## config.mk

```make
export PLATFORM = ihp-sg13g2
export DESIGN_NAME = out_uart_tx
export DESIGN_NICKNAME = d
export VERILOG_FILES = /design/src/rtl/out_uart_tx.sv
export SDC_FILE = /design/constraint.sdc
export NUM_CORES = 1
export LEC_CHECK = 0
export BUFFER_PORTS_ARGS = -buffer_cell sg13g2_buf_2
export CORE_MARGIN = 25
export CORE_UTILIZATION = 50
export CTS_CLUSTER_DIAMETER = 80
export DETAILED_ROUTE_END_ITERATION = 12
export GPL_TIMING_DRIVEN = 0
export PLACE_DENSITY = 0.72
export SETUP_SLACK_MARGIN = 0.5
export SKIP_LAST_GASP = 1
export SLEW_MARGIN = 25
export SYNTH_ARGS = -nofsm -noshare
export SYNTH_HDL_FRONTEND = slang
export SYNTH_SLANG_ARGS = --single-unit
```

## constraint.sdc

```tcl
create_clock -name clk -period 1.7 [get_ports clk]
set_clock_uncertainty 0.2 [all_clocks]
set_input_delay 0.34 -clock clk [delete_from_list [all_inputs] [get_ports clk]]
set_output_delay 0.34 -clock clk [all_outputs]
set_load 0.005 [all_outputs]
```

## src/rtl/out_uart_tx.sv

```systemverilog
// OUT-port trace: queues every nibble the core writes, converts it to one ASCII
// hex character and sends it as an 8N1 UART frame on tx.
module out_uart_tx #(
    parameter int CLKS_PER_BIT = 868,
    parameter int FIFO_DEPTH   = 8
) (
    input  logic                          clk,
    input  logic                          reset,
    input  logic                          out_we,
    input  logic [3:0]                    out_data,
    output logic                          tx,
    output logic                          busy,
    output logic                          fifo_empty,
    output logic                          fifo_full,
    output logic [$clog2(FIFO_DEPTH):0]   level,
    output logic                          overflow,
    output logic [1:0]                    state_dbg
);

    localparam int AW = $clog2(FIFO_DEPTH);
    localparam int CW = (CLKS_PER_BIT > 1) ? $clog2(CLKS_PER_BIT) : 1;
    localparam logic [CW-1:0] CNT_LAST = CW'(CLKS_PER_BIT - 1);
    localparam logic [CW-1:0] CNT_ONE  = CW'(1);
    localparam logic [AW:0]   PTR_ONE  = (AW + 1)'(1);
    localparam logic [AW:0]   PTR_FULL = (AW + 1)'(FIFO_DEPTH);

    localparam logic [1:0] ST_IDLE  = 2'd0;
    localparam logic [1:0] ST_START = 2'd1;
    localparam logic [1:0] ST_DATA  = 2'd2;
    localparam logic [1:0] ST_STOP  = 2'd3;

    // Handshake: out_we is a valid with no ready; the core never stalls, so a
    // write that meets a full FIFO with no pop on that edge is dropped and
    // recorded in overflow.
    logic [3:0]    mem_q [FIFO_DEPTH];
    logic [AW:0]   wr_ptr_q, wr_ptr_d;
    logic [AW:0]   rd_ptr_q, rd_ptr_d;
    logic          ovf_q, ovf_d;
    logic [1:0]    state_q, state_d;
    logic [CW-1:0] cnt_q, cnt_d;
    logic [2:0]    bit_q, bit_d;
    logic [7:0]    shift_q, shift_d;
    logic          tx_q, tx_d;

    logic [AW:0]   level_w;
    logic          empty_w, full_w, baud_done, pop, push;
    logic [3:0]    head;
    logic [7:0]    head_ascii;

    always_comb begin
        level_w    = wr_ptr_q - rd_ptr_q;
        empty_w    = (level_w == '0);
        full_w     = (level_w == PTR_FULL);
        head       = mem_q[rd_ptr_q[AW-1:0]];
        head_ascii = (head < 4'd10) ? {4'h3, head} : 8'h37 + {4'h0, head};
        baud_done  = (cnt_q == CNT_LAST);

        state_d = state_q;
        cnt_d   = cnt_q + CNT_ONE;
        bit_d   = bit_q;
        shift_d = shift_q;
        tx_d    = tx_q;
        pop     = 1'b0;

        case (state_q)
            ST_IDLE: begin
                cnt_d = '0;
                tx_d  = 1'b1;
                if (!empty_w) begin
                    pop     = 1'b1;
                    shift_d = head_ascii;
                    state_d = ST_START;
                    tx_d    = 1'b0;
                end
            end
            ST_START: begin
                if (baud_done) begin
                    state_d = ST_DATA;
                    cnt_d   = '0;
                    bit_d   = 3'd0;
                    tx_d    = shift_q[0];
                end
            end
            ST_DATA: begin
                if (baud_done) begin
                    cnt_d = '0;
                    if (bit_q == 3'd7) begin
                        state_d = ST_STOP;
                        tx_d    = 1'b1;
                    end else begin
                        bit_d   = bit_q + 3'd1;
                        shift_d = {1'b0, shift_q[7:1]};
                        tx_d    = shift_q[1];
                    end
                end
            end
            default: begin
                // Stop bit: chain straight into the next start bit when data waits.
                if (baud_done) begin
                    cnt_d = '0;
                    if (!empty_w) begin
                        pop     = 1'b1;
                        shift_d = head_ascii;
                        state_d = ST_START;
                        tx_d    = 1'b0;
                    end else begin
                        state_d = ST_IDLE;
                        tx_d    = 1'b1;
                    end
                end
            end
        endcase

        push     = out_we && (!full_w || pop);
        wr_ptr_d = push ? wr_ptr_q + PTR_ONE : wr_ptr_q;
        rd_ptr_d = pop  ? rd_ptr_q + PTR_ONE : rd_ptr_q;
        ovf_d    = ovf_q | (out_we && full_w && !pop);
    end

    always_ff @(posedge clk) begin
        if (push) begin
            mem_q[wr_ptr_q[AW-1:0]] <= out_data;
        end
    end

    always_ff @(posedge clk or posedge reset) begin
        if (reset) begin
            wr_ptr_q <= '0;
            rd_ptr_q <= '0;
            ovf_q    <= 1'b0;
            state_q  <= ST_IDLE;
            cnt_q    <= '0;
            bit_q    <= 3'd0;
            shift_q  <= 8'h00;
            tx_q     <= 1'b1;
        end else begin
            wr_ptr_q <= wr_ptr_d;
            rd_ptr_q <= rd_ptr_d;
            ovf_q    <= ovf_d;
            state_q  <= state_d;
            cnt_q    <= cnt_d;
            bit_q    <= bit_d;
            shift_q  <= shift_d;
            tx_q     <= tx_d;
        end
    end

    assign tx         = tx_q;
    assign busy       = (state_q != ST_IDLE);
    assign fifo_empty = empty_w;
    assign fifo_full  = full_w;
    assign level      = level_w;
    assign overflow   = ovf_q;
    assign state_dbg  = state_q;

endmodule

```

## ihp-sg13g2_excerpts/config.mk

```make
# Excerpt of ihp-sg13g2/config.mk
# A value set with ?= is a default, which the design's own settings replace.
export DONT_USE_CELLS += \
sg13g2_lgcp_1 \
sg13g2_sighold \
sg13g2_slgcp_1 \
sg13g2_dfrbp_2
export MIN_ROUTING_LAYER    ?= Metal2
export MAX_ROUTING_LAYER    ?= Metal5
```

## ihp-sg13g2_excerpts/tech.lef

```lef
# Excerpt of ihp-sg13g2/lef/sg13g2_tech.lef
LAYER Metal2
  TYPE ROUTING ;
  DIRECTION VERTICAL ;
  PITCH 0.48 ;
  WIDTH 0.20 ;
END Metal2
LAYER Metal3
  TYPE ROUTING ;
  DIRECTION HORIZONTAL ;
  PITCH 0.42 ;
  WIDTH 0.20 ;
END Metal3
LAYER Metal4
  TYPE ROUTING ;
  DIRECTION VERTICAL ;
  PITCH 0.48 ;
  WIDTH 0.20 ;
END Metal4
LAYER Metal5
  TYPE ROUTING ;
  DIRECTION HORIZONTAL ;
  PITCH 0.42 ;
  WIDTH 0.20 ;
END Metal5
# Excerpt of ihp-sg13g2/lef/sg13g2_stdcell.lef
SITE CoreSite
  CLASS CORE ;
  SIZE 0.48 BY 3.78 ;
END CoreSite
```

## ihp-sg13g2_excerpts/setRC.tcl

```tcl
# Excerpt of ihp-sg13g2/setRC.tcl
# kohm/um and pF/um, for estimates until the routed wires are extracted.
set_layer_rc -layer Metal2 -resistance 2.53519E-03 -capacitance 1.69121E-04
set_layer_rc -layer Metal3 -resistance 1.54329E-03 -capacitance 1.82832E-04
set_layer_rc -layer Metal4 -resistance 6.31424E-04 -capacitance 1.66454E-04
set_layer_rc -layer Metal5 -resistance 6.84051E-04 -capacitance 8.57431E-05
set_wire_rc -signal -resistance 2.07259E-03 -capacitance 1.73072E-04
set_wire_rc -clock -resistance 2.48603E-03 -capacitance 1.44812E-04
```

## ihp-sg13g2_excerpts/cells.lib

```liberty
/* Excerpt of the cell library that the flow read, with its values unchanged. It holds, for a
   selection of cell families, the type with the most instances after synthesis of run 1. Some cells
   of the worst setup path after synthesis of run 1 are included. Delay tables are given for some
   arcs of that path, cut to the rows and columns near its slews and loads. Other cells, attributes
   and tables are omitted. */
/* ihp-sg13g2/lib/sg13g2_stdcell_typ_1p20V_25C.lib */
library (sg13g2_stdcell_typ_1p20V_25C) {
  delay_model : table_lookup;
  capacitive_load_unit (1,pf);
  leakage_power_unit : "1pW";
  time_unit : "1ns";
  voltage_unit : "1V";
  input_threshold_pct_fall : 50;
  input_threshold_pct_rise : 50;
  nom_temperature : 25;
  nom_voltage : 1.2;
  output_threshold_pct_fall : 50;
  output_threshold_pct_rise : 50;
  slew_lower_threshold_pct_fall : 20;
  slew_lower_threshold_pct_rise : 20;
  slew_upper_threshold_pct_fall : 80;
  slew_upper_threshold_pct_rise : 80;
  operating_conditions (sg13g2_stdcell_typ_1p20V_25C) {
    process : 1;
    temperature : 25;
    voltage : 1.2;
  }
  lu_table_template (TIMING_DELAY_7x7ds1) {
    variable_1 : input_net_transition;
    variable_2 : total_output_net_capacitance;
  }
  cell (sg13g2_buf_8) {
    area : 23.5872;
    pin (X) {
      direction : "output";
      function : "A";
      timing () {
        related_pin : "A";
        timing_sense : positive_unate;
        timing_type : combinational;
        cell_rise (TIMING_DELAY_7x7ds1) {
          index_1 ("0.0186, 0.0966");
          index_2 ("0.001, 0.1872");
          values ( \
            "0.0558704, 0.128711", \
            "0.0936785, 0.167695" \
          );
        }
      }
    }
    pin (A) {
      direction : "input";
      capacitance : 0.00856578;
    }
  }
  cell (sg13g2_dfrbpq_1) {
    area : 48.9888;
    cell_leakage_power : 510.516;
    pin (Q) {
      direction : "output";
      function : "IQ";
      timing () {
        related_pin : "CLK";
        timing_sense : non_unate;
        timing_type : rising_edge;
        cell_rise (TIMING_DELAY_7x7ds1) {
          index_1 ("0.0186, 0.0966");
          index_2 ("0.001, 0.0234");
          values ( \
            "0.156312, 0.221556", \
            "0.193883, 0.259702" \
          );
        }
      }
    }
    pin (CLK) {
      direction : "input";
      capacitance : 0.00276968;
    }
    pin (D) {
      direction : "input";
      capacitance : 0.00141962;
    }
    pin (RESET_B) {
      direction : "input";
      capacitance : 0.00508666;
    }
    ff (IQ,IQN) {
      clear : "RESET_B'";
      clocked_on : "CLK";
      next_state : "D";
    }
  }
  cell (sg13g2_mux2_1) {
    area : 18.144;
    cell_leakage_power : 246.339;
    pin (X) {
      direction : "output";
      function : "(!S*A0)+(S*A1)";
    }
    pin (A0) {
      direction : "input";
      capacitance : 0.00278055;
    }
    pin (A1) {
      direction : "input";
      capacitance : 0.00288461;
    }
    pin (S) {
      direction : "input";
      capacitance : 0.00505031;
    }
  }
  cell (sg13g2_nand2_1) {
    area : 7.2576;
    cell_leakage_power : 81.2456;
    pin (Y) {
      direction : "output";
      function : "!(A*B)";
    }
    pin (A) {
      direction : "input";
      capacitance : 0.00288593;
    }
    pin (B) {
      direction : "input";
      capacitance : 0.00297812;
    }
  }
  cell (sg13g2_nand3_1) {
    area : 9.072;
    pin (Y) {
      direction : "output";
      function : "!(A*B*C)";
      timing () {
        related_pin : "C";
        timing_sense : negative_unate;
        timing_type : combinational;
        cell_fall (TIMING_DELAY_7x7ds1) {
          index_1 ("0.0966, 0.174, 0.3294");
          index_2 ("0.001, 0.0234");
          values ( \
            "0.0828929, 0.223763", \
            "0.099889, 0.250183", \
            "0.123249, 0.295429" \
          );
        }
      }
    }
    pin (A) {
      direction : "input";
      capacitance : 0.00287977;
    }
    pin (B) {
      direction : "input";
      capacitance : 0.00300949;
    }
    pin (C) {
      direction : "input";
      capacitance : 0.00297917;
    }
  }
  cell (sg13g2_nor2_1) {
    area : 7.2576;
    cell_leakage_power : 82.9235;
    pin (Y) {
      direction : "output";
      function : "!(A+B)";
    }
    pin (A) {
      direction : "input";
      capacitance : 0.00304068;
    }
    pin (B) {
      direction : "input";
      capacitance : 0.00291906;
    }
  }
  cell (sg13g2_nor4_2) {
    area : 21.7728;
    pin (Y) {
      direction : "output";
      function : "!(A+B+C+D)";
      timing () {
        related_pin : "B";
        timing_sense : negative_unate;
        timing_type : combinational;
        cell_rise (TIMING_DELAY_7x7ds1) {
          index_1 ("0.0186, 0.0966, 0.174");
          index_2 ("0.001, 0.0468, 0.078");
          values ( \
            "0.106402, 0.381209, 0.565723", \
            "0.131772, 0.407908, 0.592791", \
            "0.148284, 0.429142, 0.614416" \
          );
        }
      }
    }
    pin (A) {
      direction : "input";
      capacitance : 0.00575888;
    }
    pin (B) {
      direction : "input";
      capacitance : 0.00571716;
    }
    pin (C) {
      direction : "input";
      capacitance : 0.00567206;
    }
    pin (D) {
      direction : "input";
      capacitance : 0.00553397;
    }
  }
  cell (sg13g2_xnor2_1) {
    area : 14.5152;
    cell_leakage_power : 194.767;
    pin (Y) {
      direction : "output";
      function : "!(A^B)";
    }
    pin (A) {
      direction : "input";
      capacitance : 0.00562179;
    }
    pin (B) {
      direction : "input";
      capacitance : 0.00508831;
    }
  }
}
```

======== The excerpt's cells in the synthesized netlist of run 1 ========
cells by type
  cell type                      count  total area (um2)
  dfrbpq_1                       64     3,135.3
  mux2_1                         36     653.2
  xnor2_1                        19     275.8
  nand2_1                        19     137.9
  nor2_1                         19     137.9
  nand3_1                        10     90.7
  buf_8                          3      70.8
  nor4_2                         1      21.8
  types not in the excerpt (21)  114    1,355.3
  all cells                      285    5,878.6

======== Worst setup path after synthesis of run 1, arc by arc ========
No wires, ideal clock.
launch
  kind .................................... flip-flop to flip-flop
  launch clock arrival .................... 0.0000 ns
arc by arc
  cell type  timing arc  transitions   input slew (ns)  fanout  output load (pF)  arc delay (ns)  output arrival (ns)
  dfrbpq_1   CLK -> Q    rise -> rise  0.0000           5       0.0175            0.1954          0.1954
  nand4_1    C -> Y      rise -> fall  0.0806           1       0.0057            0.1379          0.3334
  nor4_2     B -> Y      fall -> rise  0.1074           9       0.0268            0.2898          0.6232
  nand3_1    C -> Y      rise -> fall  0.2827           2       0.0057            0.1509          0.7741
  nand3_1    A -> Y      fall -> rise  0.0942           3       0.0150            0.1001          0.8742
  buf_8      A -> X      rise -> rise  0.0852           10      0.0300            0.0996          0.9738
  nand4_1    C -> Y      rise -> fall  0.0313           4       0.0200            0.2347          1.2085
  mux2_2     S -> X      fall -> fall  0.2501           1       0.0014            0.2047          1.4132
at the end point
  arrival time ............................ 1.4132 ns
  data required time ...................... 1.3771 ns
  slack ................................... -0.0362 ns

==> results of run 1 <==
==> power groups by stage <==
stage / Clock, mW / Sequential [mW] / Combinational, mW
2_1_floorplan: 0 / 3.09 / 1.70
3_3_place_gp: 0 / 3.15 / 2.09
3_5_place_dp: 0 / 3.16 / 2.19
4_1_cts: 1.27 / 3.14 / 2.82
5_1_grt: 1.34 / 3.20 / 3.40
6_report: 1.25 / 3.15 / 3.17
==> how the worst max path moves through the flow <==
stage / startpoint / endpoint / slack (ps) / cells past startpoint
after CTS: rd_ptr_q[0] / level[1] / -100 / 10
after floorplan: cnt_q[3] / mem_q[3][1] / 40 / 7
after global routing: cnt_q[3] / bit_q[0] / -260 / 16
after global placement: cnt_q[5] / mem_q[6][2] / -300 / 7
final: cnt_q[3] / bit_q[1] / -210 / 15
after detailed placement: rd_ptr_q[1] / mem_q[0][2] / -430 / 10
==> state kept, by name, summed over array words and instances (netlist names) <==
| name | flops |
|---|---|
| state_dbg | 2 |
| wr_ptr_q | 4 |
| mem_q | 32 |
| rd_ptr_q | 4 |
| shift_q | 7 |
| bit_q | 3 |
| tx | 1 |
| overflow | 1 |
| cnt_q | 10 |
==> routing by layer <==
layer / GRT usage (%) / routed length, µm / share of wire [%] / vias up
Metal2: 17.5 / 6780 / 57 / 1214
Metal3: 8.80 / 4390 / 37 / 95
Metal5: 0 / 22 / 0.19 / -
Metal4: 0.423 / 676 / 5.7 / 3
Metal1: - / - / - / 1369
==> placed cells by master (no fill, tap or decap), types with 13 or more instances in the layout <==
| cell | Yosys | layout |
|---|---|---|
| o21ai_1 | 13 | 13 |
| xnor2_1 | 19 | 19 |
| mux2_1 | 36 | 36 |
| tiehi | 1 | 32 |
| dfrbpq_2 | 0 | 13 |
| buf_2 | 0 | 24 |
| dfrbpq_1 | 64 | 51 |
| nand4_1 | 13 | 13 |
| buf_1 | 8 | 81 |
| buf_4 | 4 | 14 |
| nor2_1 | 19 | 16 |
| buf_8 | 3 | 37 |
==> area by class of cell <==
| type | count | area, µm² |
|---|---|---|
| plain buffers | 15 | 323 |
| clock buffers | 32 | 501 |
| fillers | 428 | 2970 |
| inverters | 16 | 103 |
| multi-input cells | 189 | 2530 |
| flip-flops and latches | 64 | 3160 |
| tie cells | 32 | 232 |
| repair buffers | 120 | 1560 |
==> cells by family after synthesis <==
group / after synthesis / synth area share (%)
AO/OA/AOI/OAI: 30 / 4.81
XOR/XNOR: 26 / 6.42
buffers and inverters: 31 / 4.66
flip-flops: 64 / 53.3
multiplexers: 49 / 18.0
other: 1 / 0.123
AND/OR/NAND/NOR: 84 / 12.7
==> worst max-delay path: stages, from the launching register on <==
cell and delay, ps:
dfrbpq_2 190, or2_2 140, nor4_2 200, buf_1 120, buf_1 70, buf_1 70, buf_1 70, buf_2 80
buf_2 70, buf_1 70, buf_1 70, buf_1 70, buf_1 70, and2_2 110, a21oi_2 60, nor3_1 110
==> timing repair <==
item | 4_1_cts | 5_1_grt
setup buffers | 64 | 23
pin swaps | 17 | 22
cloned | 0 | 0
endpoints found under the setup margin | 66 | 70
gates resized for setup | 66 | 36
hold buffers | 0 | 0
==> cells in the mapped netlist, drive strengths merged <==
cell type / instances / share of area, %
dfrbpq: 64 / 53
nand3: 10 / 1.5
xor2: 7 / 1.7
nand2b: 5 / 0.86
nand2: 19 / 2.3
nand4: 13 / 2.4
inv: 16 / 1.5
nor4: 1 / 0.37
a21oi: 13 / 2.0
buf: 15 / 3.2
and2: 4 / 0.62
a22oi: 2 / 0.37
nor3: 3 / 0.46
a21o: 2 / 0.43
mux4: 8 / 5.2
nor2b: 5 / 0.83
mux2: 41 / 13
nor2: 20 / 2.5
or2: 4 / 0.68
xnor2: 19 / 4.7
tiehi: 1 / 0.12
o21ai: 13 / 2.0
==> stage by stage <==
stage,setup slack [ps],std cells,setup TNS [ps],hold WS (ps),instance area (µm²)
final,-207,468,-5380,59.7,8410
after global routing,-263,468,-10060,34.3,8410
after CTS,-105,445,-1460,42.2,8020
after detailed placement,-435,349,-12740,74.9,6490
after global placement,-297,332,-6920,71.5,6370
after floorplan,38.2,316,0,59.8,6220
==> results.ini, run 1 <==
[timing]
drv_fanout=1
slew_headroom_pct=90.2
rsz0062_at_grt=true
setup-violations-final=53
worst_pin_slew_ps=247
min_period_over_period_pct=112
postLayoutSetupSlackWorst_ps=-207
period_needed_ps=1910
slew_violations=0
hold_viol_final=0
fmax_mhz=524

[cts]
clockBufferDepth=2
cts_root_buf=buf_4
numCtsBuffers=17
cts_sinks=64
cts_tree=done
cts.htree.levels=4
clk_latency_ps=330
clkTransAtPathRegs_ps=30

[die]
core_um2=11400
rows=28
pin_count=18
initial_utilization_pct=51.7
taps=0
die_h_um=158
die_x_um=158
dieArea_um2=25100

[worst_setup_path]
r2r_start=cnt_q[3]
r2r_cells=15
critical_path_class=flop to flop
r2r_setup_slack_ps=-210
cp.required_ps=1700
critical_path.endpoint_type=flop
critPathArrivalTime_ps=1900
worstReg2RegEnd=bit_q[1]
cp_max_fo=3
crit_path_start_kind=flop

[power]
ir_drop_mv=8.23
p_total_mw=7.57
p_seq_share_pct=41.6
p_int_mw=5.67
leakagePower_nw=275
p_per_area_nw_per_um2=900
power_switching_mw=1.90
clockPowerShare_pct=16.6
swShare_pct=25.1
combPwrFrac_pct=41.9

[hold_path]
hp-start=out_data[1]
worstHoldEndpoint=mem_q[6][1]
hold_depth=2
hold_class=input port to flop

[cells_and_area]
fin_nets=462
area_growth_pct=43.1
num_antenna_cells=0
finalCoreUtilization_pct=73.9
drive_gt1_share_pct=28.4

[route]
vias=2681
drc=0
wl_per_cell_um=25.4
dr.pass1.iters=4
drtIter0Drc=219
vias_per_cell=5.73
ant_nets=0
routed_wl_um=11900

[global_routing]
grt_usage_pct=6.41
grt_pass1_vias=2686
antenna_found_initial=0
grt_max_degree=17
globalRoute.totalOverflow=0
grt_pass1_wl_um=18400

[yosys]
ys_warn_count=1
avgSynthCellArea_um2=20.6
ys_seq_elements=64
synthDistinctLibCells=29
synthCells=285
syn_area_um2=5880
yosysSeqAreaShare_pct=53.3

[place]
port_buffers=16
finalWeightedCongestion=0.481
dpl.hpwl_um=6880

[run]
cap_viol_max_count=0

[outcome]
outcome=complete, but fails checks
violations=fanout limit, setup timing

Note: power is estimated with default switching activity, not from simulation.
==> inputs of run 2 (changes only) <==
--- a/config.mk
+++ b/config.mk
@@ -7,11 +7,10 @@
 export LEC_CHECK = 0
 export BUFFER_PORTS_ARGS = -buffer_cell sg13g2_buf_2
 export CORE_MARGIN = 25
-export CORE_UTILIZATION = 50
+export CORE_UTILIZATION = 30
 export CTS_CLUSTER_DIAMETER = 80
 export DETAILED_ROUTE_END_ITERATION = 12
 export GPL_TIMING_DRIVEN = 0
-export PLACE_DENSITY = 0.72
 export SETUP_SLACK_MARGIN = 0.5
 export SKIP_LAST_GASP = 1
 export SLEW_MARGIN = 25
==> run 2 against run 1 <==
Effect of this change:
- the run still ends with fanout limit, setup timing unresolved
- critical endpoint unchanged
- wire length increased by 2.3%
- sequential cell count stayed put
- count of clock-buffer cells in the layout is 2 lower
- cell area increased by 3.5%
- critical path depth grew 1
- largest power group is now sequential cells
- global-route usage down 1.7 points
==> results.ini, run 2 (same netlist as run 1, synthesis figures left out) <==
[outcome]
outcome=complete, but fails checks  ; unchanged
violations=fanout limit, setup timing  ; unchanged

[die]
rows=36  ; was 28
initial_utilization_pct=31.0  ; was 51.7%
taps=0  ; unchanged
core_um2=18900  ; was 11400 µm²
die_x_um=190  ; was 158 µm
dieArea_um2=36100  ; was 25100 µm²
pin_count=18  ; unchanged
die_h_um=190  ; was 158 µm

[cts]
clk_latency_ps=290  ; was 330 ps
cts_sinks=64  ; unchanged
cts_root_buf=buf_8  ; was buf_4
clkTransAtPathRegs_ps=30  ; about the same
cts.htree.levels=4  ; unchanged
cts_tree=done  ; unchanged
clockBufferDepth=2  ; unchanged
numCtsBuffers=17  ; unchanged

[worst_setup_path]
critical_path.endpoint_type=flop  ; unchanged
startpoint=cnt_q[3]  ; unchanged
crit_chain=or2_2, nor4_2, buf_1, buf_1, buf_2, buf_1, buf_2, buf_2, buf_2, buf_2, buf_8, buf_8, buf_8, and2_2, a21oi_2, nor3_2  ; was or2_2, nor4_2, buf_1, buf_1, buf_1, buf_1, buf_2, buf_2, buf_1, buf_1, buf_1, buf_1, and2_2, a21oi_2, nor3_1
critPathArrivalTime_ps=1840  ; was 1900 ps
r2r_start=cnt_q[3]  ; unchanged
r2r_setup_slack_ps=-180  ; was -210 ps
critical_path_class=flop to flop  ; unchanged
crit_path_start_kind=flop  ; unchanged
crit_family=buffers and inverters  ; unchanged
cpMaxStageDelayCell=dfrbpq_2  ; was nor4_2
cpMostUsedCell=buf_2  ; was buf_1
critPathMaxStageDelay_ps=190  ; was 200 ps
cp.required_ps=1660  ; was 1700 ps
cp_max_fo=3  ; unchanged
critPathBufInv=11  ; was 10

[route]
drc=0  ; unchanged
drtIter0Drc=145  ; was 219
vias=2590  ; was 2681
wl_metal4_um=708  ; was 676 µm
routed_wl_um=12100  ; was 11900 µm
dr.pass1.iters=4  ; unchanged
wl_metal3_um=4660  ; was 4390 µm
wl_per_cell_um=26.9  ; was 25.4 µm
maxUsedRoutingLayer=Metal5  ; unchanged
ant_nets=0  ; unchanged
metal2_length_um=6720  ; was 6780 µm
vias_per_cell=5.74  ; was 5.73

[power]
leakagePower_nw=728  ; was 275 nW
p_per_area_nw_per_um2=958  ; was 900 nW/µm²
ir_drop_mv=11.4  ; was 8.23 mV

[place]
port_buffers=16  ; unchanged
dpl_cell_area_um2=6490  ; unchanged
dpl.hpwl_um=7290  ; was 6880 µm
finalWeightedCongestion=0.479  ; was 0.481

[cells_and_area]
finalCoreUtilization_pct=45.9  ; was 73.9%
fin_nets=447  ; was 462
finalInstanceArea_um2=8700  ; was 8410 µm²
layout_common_cells=dfrbpq_1, buf_1, mux2_1  ; was buf_1, dfrbpq_1, buf_8
final_common_cell=dfrbpq_1  ; was buf_1
fill_cells=1051  ; was 428
drive_gt1_share_pct=33.0  ; was 28.4%
area_growth_pct=48.0  ; was 43.1%
largest_register_ffs=32  ; unchanged
num_antenna_cells=0  ; unchanged

[timing]
period_needed_ps=1880  ; was 1910 ps
hold_viol_final=0  ; unchanged
setup-violations-final=30  ; was 53
postLayoutSetupSlackWorst_ps=-182  ; was -207 ps
min_period_over_period_pct=111  ; was 112%
slew_violations=0  ; unchanged
drv_fanout=1  ; unchanged
rsz0062_at_grt=true  ; unchanged
worst_pin_slew_ps=251  ; was 247 ps
slew_headroom_pct=90.0  ; was 90.2%
whs_ps=83.0  ; was 59.7 ps
fmax_mhz=531  ; was 524 MHz

[hold_path]
hp-start=overflow  ; was out_data[1]
hold_class=flop to flop  ; was input port to flop

[global_routing]
grt_pass1_wl_um=18700  ; was 18400 µm
grt_max_degree=17  ; unchanged
antenna_found_initial=0  ; unchanged
globalRoute.totalOverflow=0  ; unchanged
grt_pass1_vias=2687  ; was 2686
grt_usage_pct=4.67  ; was 6.41%

[run]
cap_viol_max_count=0  ; unchanged

## run 2: final cells by class
cell class              instances  area, µm²  area share [%]
tie cells                      32        232            2.67
clock buffers                  30        844            9.70
plain buffers                  15        323            3.71
flip-flops and latches         64       3160            36.3
inverters                      16       98.0            1.13
multi-input cells             189       2560            29.4
repair buffers                105       1490            17.2
## run 2: metal layers
| metal | vias to the layer above | track usage, % |
|---|---|---|
| Metal1 | 1335 | - |
| Metal2 | 1153 | 11.9 |
| Metal3 | 96 | 6.75 |
| Metal4 | 6 | 0.701 |
| Metal5 | - | 0 |
## run 2: final timing paths
check                         endpoint  cells after the start
setup / recovery              bit_q[1]                     16
hold / removal                overflow                      1
setup reg to reg              bit_q[1]                     16
hold reg to reg               overflow                      1
max in group asynchronous   shift_q[6]                      5
min in group asynchronous  rd_ptr_q[2]                      3
## run 2: through the flow
step | TNS (ps) | instances | worst slack, ps | total power, mW
final | -1640 | 451 | -182 | 8.33
after global placement | -8540 | 332 | -344 | 5.28
after global routing | -5580 | 451 | -285 | 8.76
after floorplan | 0 | 316 | 38.2 | 4.79
after detailed placement | -14320 | 349 | -469 | 5.38
after CTS | -856 | 442 | -67.5 | 8.07
## run 2: repair_timing
action	CTS	global route
hold buffers	0	0
setup buffers	63	9
pin swaps	24	25
hold endpoints to repair	0	0
setup endpoints to repair	66	83
gates resized for setup	76	41
## run 2: worst register-to-register path: stages (launching register included)
cell and delay (ps):
dfrbpq_2 190, or2_2 140, nor4_2 170, buf_1 110, buf_1 60, buf_2 70, buf_1 70, buf_2 80
buf_2 70, buf_2 70, buf_2 70, buf_8 70, buf_8 60, buf_8 60, and2_2 110, a21oi_2 60
nor3_2 90
## run 2: where the power goes
group          switching [mW]  total (mW)  internal (mW)
logic                    1.22        3.14           1.93
registers               0.214        3.14           2.93
clock network           0.557        2.05           1.49
total                    1.99        8.33           6.34
==> inputs of run 3 (changes only) <==
--- a/config.mk
+++ b/config.mk
@@ -12,7 +12,6 @@
 export DETAILED_ROUTE_END_ITERATION = 12
 export GPL_TIMING_DRIVEN = 0
 export SETUP_SLACK_MARGIN = 0.5
-export SKIP_LAST_GASP = 1
 export SLEW_MARGIN = 25
 export SYNTH_ARGS = -nofsm -noshare
 export SYNTH_HDL_FRONTEND = slang
==> run 3 against run 2 <==
Effect of this change:
- the run still ends with fanout limit, setup timing unresolved
- cell area up 0.73%
- non-clock buffer count rose by 2
- via count grew 2.0%
- wire length increased by 1.8%
- sequential share of layout area fell by 0.26 points
- die area did not move
- critical endpoint unchanged
- largest power group is now combinational logic
==> results.ini, run 3 (same netlist as run 1, synthesis figures left out) <==
[outcome]
outcome=complete, but fails checks  ; unchanged
violations=fanout limit, setup timing  ; unchanged

[die]
pin_count=18  ; unchanged
die_h_um=190  ; unchanged
rows=36  ; unchanged
initial_utilization_pct=31.0  ; unchanged
dieArea_um2=36100  ; unchanged
taps=0  ; unchanged
core_um2=18900  ; unchanged
die_x_um=190  ; unchanged

[hold_path]
hold_class=flop to flop  ; unchanged
worstHoldEndpoint=overflow  ; unchanged
hp-start=overflow  ; unchanged
hold_depth=1  ; unchanged

[power]
p_seq_share_pct=36.9  ; was 37.7%
combPwrFrac_pct=39.1  ; was 37.7%
leakagePower_nw=725  ; was 728 nW
p_int_mw=6.48  ; was 6.34 mW
ir_drop_mv=10.2  ; was 11.4 mV
swShare_pct=24.1  ; was 23.9%
clockPowerShare_pct=24.0  ; was 24.6%
p_per_area_nw_per_um2=974  ; was 958 nW/µm²
power_switching_mw=2.06  ; was 1.99 mW

[timing]
fmax_mhz=533  ; was 531 MHz
setup_tns_ps=-1040  ; was -1640 ps
setup-violations-final=30  ; unchanged
drv_fanout=1  ; unchanged
rsz0062_at_grt=true  ; unchanged
slew_violations=0  ; unchanged
worst_pin_slew_ps=260  ; was 251 ps
min_period_over_period_pct=110  ; was 111%
hold_viol_final=0  ; unchanged
whs_ps=83.1  ; was 83.0 ps
period_needed_ps=1880  ; about the same
slew_headroom_pct=89.6  ; was 90.0%
postLayoutSetupSlackWorst_ps=-176  ; was -182 ps

[route]
drtIter0Drc=161  ; was 145
drc=0  ; unchanged
wl_metal3_um=4730  ; was 4660 µm
wl_per_cell_um=27.3  ; was 26.9 µm
maxUsedRoutingLayer=Metal5  ; unchanged
wl_metal4_um=568  ; was 708 µm
metal2_length_um=7040  ; was 6720 µm
routed_wl_um=12400  ; was 12100 µm
dr.pass1.iters=4  ; unchanged
vias=2643  ; was 2590
vias_per_cell=5.83  ; was 5.74
ant_nets=0  ; unchanged

[global_routing]
grt_usage_pct=4.67  ; about the same
grt_pass1_wl_um=18700  ; about the same
grt_pass1_vias=2682  ; was 2687
grt_max_degree=17  ; unchanged
antenna_found_initial=0  ; unchanged
globalRoute.totalOverflow=0  ; unchanged

[worst_setup_path]
cpMostUsedCell=buf_2  ; unchanged
cp.required_ps=1670  ; was 1660 ps
crit_chain=or2_2, nor4_2, buf_1, buf_1, buf_1, buf_1, buf_2, buf_2, buf_2, buf_2, buf_2, buf_2, buf_2, and2_2, a21oi_2, nor3_2  ; was or2_2, nor4_2, buf_1, buf_1, buf_2, buf_1, buf_2, buf_2, buf_2, buf_2, buf_8, buf_8, buf_8, and2_2, a21oi_2, nor3_2
cpMaxStageDelayCell=dfrbpq_2  ; unchanged
worstReg2RegEnd=bit_q[1]  ; unchanged
r2r_cells=16  ; unchanged
critPathMaxStageDelay_ps=190  ; about the same
r2r_setup_slack_ps=-180  ; about the same
r2r_start=cnt_q[3]  ; unchanged
crit_path_start_kind=flop  ; unchanged
critical_path.endpoint_type=flop  ; unchanged
critical_path_class=flop to flop  ; unchanged
cp_max_fo=3  ; unchanged
critPathArrivalTime_ps=1840  ; about the same

[cts]
ctsHoldBuffers=0  ; unchanged
cts_tree=done  ; unchanged
clockBufferDepth=2  ; unchanged
numCtsBuffers=17  ; unchanged
cts.htree.levels=4  ; unchanged
clkTransAtPathRegs_ps=30  ; about the same
clk_latency_ps=290  ; about the same
cts_root_buf=buf_8  ; unchanged
cts_sinks=64  ; unchanged

[cells_and_area]
finalCoreUtilization_pct=46.3  ; was 45.9%
largest_register_ffs=32  ; unchanged
final_cells=453  ; was 451
drive_gt1_share_pct=33.6  ; was 33.0%
final_common_cell=buf_1  ; was dfrbpq_1
layout_common_cells=buf_1, dfrbpq_1, mux2_1  ; was dfrbpq_1, buf_1, mux2_1
num_antenna_cells=0  ; unchanged
fin_nets=449  ; was 447
area_growth_pct=49.1  ; was 48.0%

[place]
dpl.hpwl_um=7290  ; unchanged
pre_cts_ws_ps=-469  ; unchanged
finalWeightedCongestion=0.479  ; unchanged
port_buffers=16  ; unchanged
dp_cells=349  ; unchanged

[run]
cap_viol_max_count=0  ; unchanged

==> run 3: cell type report <==
type                    instances  area [µm²]
plain buffers                  15         332
clock buffers                  30         844
fillers                      1050       10200
inverters                      16         103
multi-input cells             189        2570
flip-flops and latches         64        3160
tie cells                      32         232
repair buffers                107        1530
==> run 3: critical path: cells and delay by family (launching register included) <==
kind | cells | cell delay, ps
compound gates | 1 | 60
flops | 1 | 190
simple gates | 4 | 480
buf+inv | 11 | 820
==> run 3: worst max path at each step <==
stage	slack (ps)	startpoint	cells after the start	to
CTS	-60	rd_ptr_q[0]	9	level[3]
global route	-250	cnt_q[5]	16	bit_q[1]
detailed placement	-470	rd_ptr_q[1]	10	mem_q[1][1]
floorplan	40	cnt_q[3]	7	mem_q[3][1]
global placement	-340	cnt_q[5]	7	mem_q[6][2]
finish	-180	cnt_q[3]	16	bit_q[1]
==> run 3: power groups by stage <==
stage	combinational (mW)	sequential, mW	clock (mW)
finish	3.34	3.15	2.05
global route	3.60	3.20	2.16
CTS	2.91	3.14	2.08
detailed placement	2.22	3.16	0
global placement	2.14	3.14	0
floorplan	1.70	3.09	0
==> run 3: what timing repair did <==
action                                  CTS  global route
pin swaps                                25            22
endpoints found under the setup margin   66            84
gates resized for setup                  85            38
setup buffers                            63            11
==> run 3: metal layers <==
metal | vias to the layer above | track usage [%]
Metal1 | 1341 | -
Metal2 | 1215 | 12.0
Metal3 | 84 | 6.66
Metal4 | 3 | 0.689
Metal5 | - | 0
==> run 3: stage by stage <==
stage                     power, mW  cell area [µm²]
after floorplan                4.79             6220
after global placement         5.28             6370
after detailed placement       5.38             6490
after CTS                      8.13             8420
after global routing           8.95             8770
final                          8.54             8770
